[src/rtl/rz_uart_pkg.sv]
// Shared types and defaults for the rz_uart transmit queue and its storage.
package rz_uart_pkg;

    localparam int DEFAULT_DATA_WIDTH = 8;

    typedef enum logic {
        ST_IDLE = 1'b0,
        ST_GAP  = 1'b1
    } sched_state_e;

    // One RZ frame is start + data + stop, plus one guard cycle.
    function automatic int default_frame_cycles(input int data_width);
        return data_width + 3;
    endfunction

endpackage

[src/rtl/rz_uart_fifo.sv]
// Synchronous FIFO with wrap-bit pointers; occupancy count only with RZ_UART_TX_QUEUE_LEVEL_EN.
module rz_uart_fifo
    import rz_uart_pkg::*;
#(
    parameter int DATA_WIDTH = DEFAULT_DATA_WIDTH,
    parameter int DEPTH      = 16
) (
    input  logic                  clk,
    input  logic                  reset,
    input  logic                  push,
    input  logic [DATA_WIDTH-1:0] push_data,
    input  logic                  pop,
    output logic [DATA_WIDTH-1:0] pop_data,
    output logic                  full,
    output logic                  empty
`ifdef RZ_UART_TX_QUEUE_LEVEL_EN
    ,
    output logic [$clog2(DEPTH+1)-1:0] level
`endif
);

    localparam int AW = $clog2(DEPTH);
    localparam int PW = AW + 1;

    logic [PW-1:0]         wr_ptr_q, wr_ptr_d;
    logic [PW-1:0]         rd_ptr_q, rd_ptr_d;
    logic [DATA_WIDTH-1:0] mem_q [DEPTH];
    logic                  wr_en;
    logic                  rd_en;

    assign empty = (wr_ptr_q == rd_ptr_q);
    assign full  = (wr_ptr_q[AW-1:0] == rd_ptr_q[AW-1:0]) && (wr_ptr_q[AW] != rd_ptr_q[AW]);

    // Guard here as well so a misbehaving caller cannot corrupt the pointers.
    assign wr_en = push & ~full;
    assign rd_en = pop & ~empty;

    assign pop_data = mem_q[rd_ptr_q[AW-1:0]];

    always_comb begin
        wr_ptr_d = wr_ptr_q;
        rd_ptr_d = rd_ptr_q;
        if (wr_en) begin
            wr_ptr_d = wr_ptr_q + PW'(1);
        end
        if (rd_en) begin
            rd_ptr_d = rd_ptr_q + PW'(1);
        end
    end

    always_ff @(posedge clk) begin
        if (reset) begin
            wr_ptr_q <= '0;
            rd_ptr_q <= '0;
        end else begin
            wr_ptr_q <= wr_ptr_d;
            rd_ptr_q <= rd_ptr_d;
        end
    end

    always_ff @(posedge clk) begin
        if (wr_en) begin
            mem_q[wr_ptr_q[AW-1:0]] <= push_data;
        end
    end

`ifdef RZ_UART_TX_QUEUE_LEVEL_EN
    localparam int LW = $clog2(DEPTH + 1);

    logic [LW-1:0] level_q, level_d;

    always_comb begin
        level_d = level_q;
        case ({wr_en, rd_en})
            2'b10:   level_d = level_q + LW'(1);
            2'b01:   level_d = level_q - LW'(1);
            default: level_d = level_q;
        endcase
    end

    always_ff @(posedge clk) begin
        if (reset) begin
            level_q <= '0;
        end else begin
            level_q <= level_d;
        end
    end

    assign level = level_q;
`endif

endmodule

[src/rtl/rz_uart_tx_queue.sv]
// Buffers words and issues them to rz_uart as tx_valid pulses at least one frame apart.
// Optional level output under RZ_UART_TX_QUEUE_LEVEL_EN.
//
// state   | meaning
// --------+-------------------------------------------------------------
// ST_IDLE | no frame in flight; counter 0; issue as soon as FIFO non-empty
// ST_GAP  | frame in flight; counter counts down to 0 before next issue
module rz_uart_tx_queue
    import rz_uart_pkg::*;
#(
    parameter int DATA_WIDTH   = DEFAULT_DATA_WIDTH,
    parameter int DEPTH        = 16,
    parameter int FRAME_CYCLES = default_frame_cycles(DATA_WIDTH)
) (
    input  logic                  tx_clk,
    input  logic                  reset,
    input  logic                  s_valid,
    output logic                  s_ready,
    input  logic [DATA_WIDTH-1:0] s_data,
    output logic                  tx_valid,
    output logic [DATA_WIDTH-1:0] tx_data,
    output logic                  busy
`ifdef RZ_UART_TX_QUEUE_LEVEL_EN
    ,
    output logic [$clog2(DEPTH+1)-1:0] level
`endif
);

    localparam int              CNT_W  = (FRAME_CYCLES > 1) ? $clog2(FRAME_CYCLES) : 1;
    localparam logic [CNT_W-1:0] RELOAD = CNT_W'(FRAME_CYCLES - 1);

    sched_state_e          state_q, state_d;
    logic [CNT_W-1:0]      cnt_q, cnt_d;
    logic                  tx_valid_q, tx_valid_d;
    logic [DATA_WIDTH-1:0] tx_data_q, tx_data_d;

    logic                  fifo_full;
    logic                  fifo_empty;
    logic                  fifo_pop;
    logic                  fifo_push;
    logic [DATA_WIDTH-1:0] head_data;

    assign fifo_push = s_valid & ~fifo_full;

    rz_uart_fifo #(
        .DATA_WIDTH (DATA_WIDTH),
        .DEPTH      (DEPTH)
    ) u_fifo (
        .clk        (tx_clk),
        .reset      (reset),
        .push       (fifo_push),
        .push_data  (s_data),
        .pop        (fifo_pop),
        .pop_data   (head_data),
        .full       (fifo_full),
        .empty      (fifo_empty)
`ifdef RZ_UART_TX_QUEUE_LEVEL_EN
        ,
        .level      (level)
`endif
    );

    always_comb begin
        state_d    = state_q;
        cnt_d      = cnt_q;
        tx_valid_d = 1'b0;
        tx_data_d  = tx_data_q;
        fifo_pop   = 1'b0;

        case (state_q)
            ST_IDLE: begin
                if (!fifo_empty) begin
                    fifo_pop   = 1'b1;
                    tx_valid_d = 1'b1;
                    tx_data_d  = head_data;
                    cnt_d      = RELOAD;
                    state_d    = ST_GAP;
                end
            end
            ST_GAP: begin
                if (cnt_q != '0) begin
                    cnt_d = cnt_q - CNT_W'(1);
                end else if (!fifo_empty) begin
                    // Reload and stay in GAP so a steady queue issues exactly every frame.
                    fifo_pop   = 1'b1;
                    tx_valid_d = 1'b1;
                    tx_data_d  = head_data;
                    cnt_d      = RELOAD;
                end else begin
                    state_d = ST_IDLE;
                end
            end
            default: begin
                state_d = ST_IDLE;
                cnt_d   = '0;
            end
        endcase
    end

    always_ff @(posedge tx_clk) begin
        if (reset) begin
            state_q    <= ST_IDLE;
            cnt_q      <= '0;
            tx_valid_q <= 1'b0;
            tx_data_q  <= '0;
        end else begin
            state_q    <= state_d;
            cnt_q      <= cnt_d;
            tx_valid_q <= tx_valid_d;
            tx_data_q  <= tx_data_d;
        end
    end

    assign s_ready  = ~fifo_full;
    assign tx_valid = tx_valid_q;
    assign tx_data  = tx_data_q;
    assign busy     = ~fifo_empty | (state_q == ST_GAP);

endmodule

[config.mk]
export PLATFORM = ihp-sg13g2
export DESIGN_NAME = rz_uart_tx_queue
export DESIGN_NICKNAME = d
export VERILOG_FILES = /design/src/rtl/rz_uart_pkg.sv /design/src/rtl/rz_uart_fifo.sv /design/src/rtl/rz_uart_tx_queue.sv
export SDC_FILE = /design/constraint.sdc
export NUM_CORES = 1
export LEC_CHECK = 0
export BUFFER_PORTS_ARGS = -buffer_cell sg13g2_buf_4
export CAP_MARGIN = 5
export CORE_MARGIN = 20
export CORE_UTILIZATION = 61
export DETAILED_ROUTE_END_ITERATION = 12
export GPL_TIMING_DRIVEN = 0
export HOLD_SLACK_MARGIN = 0.15
export MAX_ROUTING_LAYER = Metal4
export PLACE_DENSITY = 0.82
export SYNTH_ARGS = -nofsm -noshare
export SYNTH_HDL_FRONTEND = slang
export SYNTH_SLANG_ARGS = --single-unit
export TNS_END_PERCENT = 20
[constraint.sdc]
create_clock -name tx_clk -period 1.67 [get_ports tx_clk]
set_input_delay 0.0835 -clock tx_clk [delete_from_list [all_inputs] [get_ports tx_clk]]
set_output_delay 0.0835 -clock tx_clk [all_outputs]
set_load 0.05 [all_outputs]
Word level (Yosys, flattened, before mapping)
Memories as Yosys holds them, arrays and structs flattened. A register that Yosys moved wholly into a read port is not among the register bits. Cells that the tools add are included.

Add/sub/neg operators: 3. Equal/unequal tests: 4. Mux-type cells: 15. Bitwise operators: 7. Reductions and logical operators: 2.

Operators by type and width (count): $mux 4 (4); $mux 8 (2); $pmux 8 s2 (1); $add 5x1->5 const B (2); $pmux 4 s2 (1); $eq 5x5->1 (1); $mux 1 (5); $eq 4x4->1 (1); $pmux 1 s2 (2); $reduce_bool 4->1 (1); $sub 4x1->4 const B (1); $and 1x1->1 (3); $not 1->1 (3); $ne 2x2->1 const B (1); $logic_and 1x1->1 (1); $ne 1x1->1 (1); $or 1x1->1 (1).

Flip-flop bits (word level): 24. Bits in writable memories: 128. Output and inout port bits: 11. Logic and storage cells: 38. Memories kept: 1.

Memory list: u_fifo.mem_q (depth 16, bits a word 8, read ports 1, clocked after memory_dff 1, wr ports 1, RTL line rz_uart_fifo.sv:27) `logic [DATA_WIDTH-1:0] mem_q [DEPTH];`.

Longest topological paths before layout
Depth after elaboration: 7. Depth in mapped cells: 9.

Modules after synthesis
A second synthesis with hierarchy kept.

Cell total of the unflattened synthesis: 593. Area, all modules: 14118.7 um^2.

By module, submodules not included: rz_uart_fifo (times used 1, cells an instance 494, area an instance 12604.0 um^2, sequential area each 6956.4 um^2); rz_uart_tx_queue (times used 1, cells an instance 99, area an instance 1514.6 um^2, sequential area each 685.8 um^2).

Worst setup path after synthesis
Ideal clock, no wire load.

Kind: register to register. Start point: reg u_fifo.wr_ptr_q[2]. End point: mem u_fifo.mem_q[1][7] (netlist bit). Data arrival time: 1.209 ns. Data required time: 1.547 ns. Slack: 0.338 ns. Cell stages (with the launch flop): 9. Path through: dfrbpq_1 buf_8 xnor2_1 nand4_1 nor2_2 inv_2 and3_1 buf_8 mux2_2.

Longest elaborated chain between the ends: 7.

RTL lines: from (decl) (RTL line rz_uart_fifo.sv:25) `logic [PW-1:0] wr_ptr_q, wr_ptr_d;`; from (signal assigned) (RTL line rz_uart_fifo.sv:56) `wr_ptr_q <= wr_ptr_d;`; $eq 4x4->1 * (RTL line rz_uart_fifo.sv:32) `assign full = (wr_ptr_q[AW-1:0] == rd_ptr_q[AW-1:0]) && (wr_ptr_q[AW] != rd_ptr_q[AW]);`; $logic_and 1x1->1 * (RTL line rz_uart_fifo.sv:32); $not 1->1 *; named net s_ready (RTL line rz_uart_tx_queue.sv:18) `output logic s_ready,`; $and 1x1->1 (RTL line rz_uart_tx_queue.sv:43) `assign fifo_push = s_valid & ~fifo_full;`; $and 1x1->1 * (RTL line rz_uart_fifo.sv:35) `assign wr_en = push & ~full;`; $mux 1 * (RTL line rz_uart_fifo.sv:62) `if (wr_en) begin`; $mux 1 (implied by the code) * (RTL line rz_uart_fifo.sv:63) `mem_q[wr_ptr_q[AW-1:0]] <= push_data;`; to (decl) (RTL line rz_uart_fifo.sv:27).

The timed path passes the listed nets; every way through them passes the cells marked *.

Worst setup path in the final report
Start point: reg u_fifo.wr_ptr_q[2]. End point: out s_ready.

Longest elaborated chain between the ends: 3.

RTL lines: $eq 4x4->1 (RTL line rz_uart_fifo.sv:32); $logic_and 1x1->1 (RTL line rz_uart_fifo.sv:32); $not 1->1 (RTL line rz_uart_tx_queue.sv:114) `assign s_ready = ~fifo_full;`; to (decl) (RTL line rz_uart_tx_queue.sv:18).

Every way passes these cells.

==> metrics.txt <==
First-pass DRT Iterations=4; Seq/Total Area, Yosys=57.5%; DR iter-0 viols=271; Root Driver=buf_8; share of layout cells above drive strength 1=13.1%; Yosys top cell by area=dfrbpq_1; area share of the largest cell type after synthesis=57.5%; Ports=22; Post-synth top cells=dfrbpq_1 (156), mux2_1 (130), buf_1 (32), mux4_1 (32), nand2_1 (24); critical path type=reg2out; TNS Setup=0 ns; max-cap check violation count=0; total track usage=13.5%; Synth Register Bits=156; RSZ-0062 raised after global routing=no; final worst path period need=1.59 ns; syn_area_per_cell=25.0 sq um; post-DR vias/cell=6.10; failing checks=max-fanout violations; TritonCTS clock tree=done; clk slew on worst S/H paths=0.03 ns; dpl hpwl=17.3 mm; top post-synthesis cells by area=dfrbpq_1 (57%), mux2_1 (18%), mux4_1 (9.2%); largest net degree at the start of global routing=17; Slew HR=85.6%; Mapped Area=13300 sq um; final wirelength=25.1 mm; die height=188 um; vias=4804; critical-path maximum fanout=8; Worst VDD drop=9400 uV; Diodes inserted=0; Layout Skew=0.00677 ns; CTS Buf Count=49; Hold Path Class=in2reg; Crit path required time=1.59 ns; gr ovfl total=0; antenna viol nets, final=0; die width=188 um; Mapped Cells=532; Starting Density=62.8%; Final Max Slew Viols=0; initial antenna violation count=0; row cnt=38; drt drc=0; fmax=630 MHz; GPL Wtd Cong=0.624; vias in the first global route=5183; CP max stage delay=0.19 ns; final period utilization=95.1%; crit path launch type=flop; worst slew pin tran=0.361 ns; Hold Violations, Final=0; max-fanout violation count=1; Crit-path slowest cell=dfrbpq_1; cell mode on critical path=buf_4; area delta synth->final=24.5%; Synth Warn #=1; CTS H-tree lvls=5; Filler cells=712; crit path cell chain=buf_8 -> buf_2 -> xnor2_1 -> buf_1 -> nand4_1 -> buf_4 -> nor2_2 -> inv_2 -> buf_4; IO buf count=12; deepest clock path buffer count=3; Final setup viols=0; status=complete, but fails checks; first-pass GRT wire length=38.5 mm; count leader, synth=dfrbpq_1; critical path capture point type=output pin; arrival time worst endpoint=1.50 ns; Layout Nets=797; Lkg Pwr=433 nW; total core area=21200 sq um; average wire per standard cell=31.8 um; Clk Latency, worst-skew pair=0.37 ns; Clock Sinks=156; Tapcells=0; Netlist cell types=32; fin util=78.2%; pwr/cell area=725 nW/um^2; DIE AREA=35200 sq um; Most used DFF post-synth=dfrbpq_1
-- power by group --
part           total (W)  internal [W]  switching, W
Sequential       0.00580       0.00565      0.000145
Clock            0.00411       0.00284       0.00127
Combinational    0.00209       0.00106       0.00103
-- final timing paths --
kind | start | to | slack (ns) | depth (start not counted)
max | u_fifo.wr_ptr_q[2] | s_ready | 0.08 | 9
min | reset | tx_data[7] | 0.20 | 3
max reg2reg | u_fifo.wr_ptr_q[2] | u_fifo.mem_q[15][0] | 0.09 | 10
min reg2reg | tx_data[7] | tx_data[7] | 0.31 | 2
-- sequential cells by signal (all words and copies together) (netlist names), named ones only --
name             cells
state_q              1
tx_data              8
tx_valid             1
u_fifo.wr_ptr_q      5
u_fifo.rd_ptr_q      5
cnt_q                4
u_fifo.mem_q       128
-- per-layer routing --
layer   global-route usage (%)  vias to the layer above  wire, um
Metal1                       -                     2420         -
Metal2                    24.1                     2260     13300
Metal3                    15.1                      124     10900
Metal4                   0.643                        0       918
Metal5                       -                        -         0
-- critical path: cells and delay by family (launching register included) --
family | cells | cell delay (ns)
xor+xnor | 1 | 0.12
buf+inv | 6 | 0.62
flops | 1 | 0.19
simple gates | 2 | 0.22
-- cell type report --
type / instances / area, sq um / area share [%]
Sequential cell: 156 / 7640 / 46.1
Multi-Input combinational cell: 309 / 5020 / 30.3
Clock buffer: 49 / 1500 / 9.08
Tie cell: 156 / 1130 / 6.84
Buffer: 58 / 630 / 3.80
Timing Repair Buffer: 49 / 572 / 3.45
Inverter: 7 / 39.9 / 0.241
Clock inverter: 4 / 21.8 / 0.131
-- logic make-up (layout without fill, tap and decap cells) --
group | count (synthesis) | after routing | share of synthesized area (%)
AOI/OAI and AO/OA | 50 | 50 | 3.84
xor gates and xnor gates | 9 | 9 | 0.982
buffers and inverters | 66 | 167 | 4.86
DFF | 156 | 156 | 57.5
muxes | 163 | 163 | 27.1
other | 1 | 156 | 0.0546
and+or+nand+nor | 87 | 87 | 5.74
-- through the flow --
step                      hold slack [ns]  setup slack (ns)  instance area (sq um)  std cells  power [W]
final                               0.202            0.0817                  16600        788     0.0120
after global routing                0.203           0.00286                  16600        788     0.0123
after CTS                           0.198            0.0203                  16500        786     0.0119
after detailed placement            0.222            -0.181                  14800        723    0.00781
after global placement              0.284             0.131                  14600        699    0.00771
after floorplan                     0.202             0.338                  14400        687    0.00725
-- cell usage in the layout, fill, tap and decap left out --
cell type / count
o21ai_1: 8
a21oi_1: 18
xnor2_1: 7
nor4_1: 5
and2_1: 2
a21oi_2: 2
dlygate4sd3_1: 10
inv_2: 1
nor2_2: 2
mux2_1: 130
tiehi: 156
buf_4: 24
nand3_1: 5
nand3b_1: 4
or3_1: 3
mux4_1: 32
nand2_1: 24
and3_1: 1
xor2_1: 2
buf_16: 16
mux2_2: 1
nand2b_1: 4
nor3_1: 5
nor2b_1: 9
nand4_1: 2
a22oi_1: 13
buf_8: 41
nor2_1: 19
and4_1: 2
buf_1: 49
a221oi_1: 1
a21o_1: 8
buf_2: 16
inv_1: 10
dfrbpq_1: 156
-- what timing repair did --
| action | in CTS | in global routing |
|---|---|---|
| resized for setup | 6 | 12 |
| hold buffers | 10 | 0 |
| hold endpoints to repair | 71 | 0 |
| setup buffers | 0 | 3 |
| pin swaps | 1 | 2 |
| setup endpoints to repair | 31 | 123 |
| cloned | 0 | 0 |
Power figures use the tool's default switching activity.
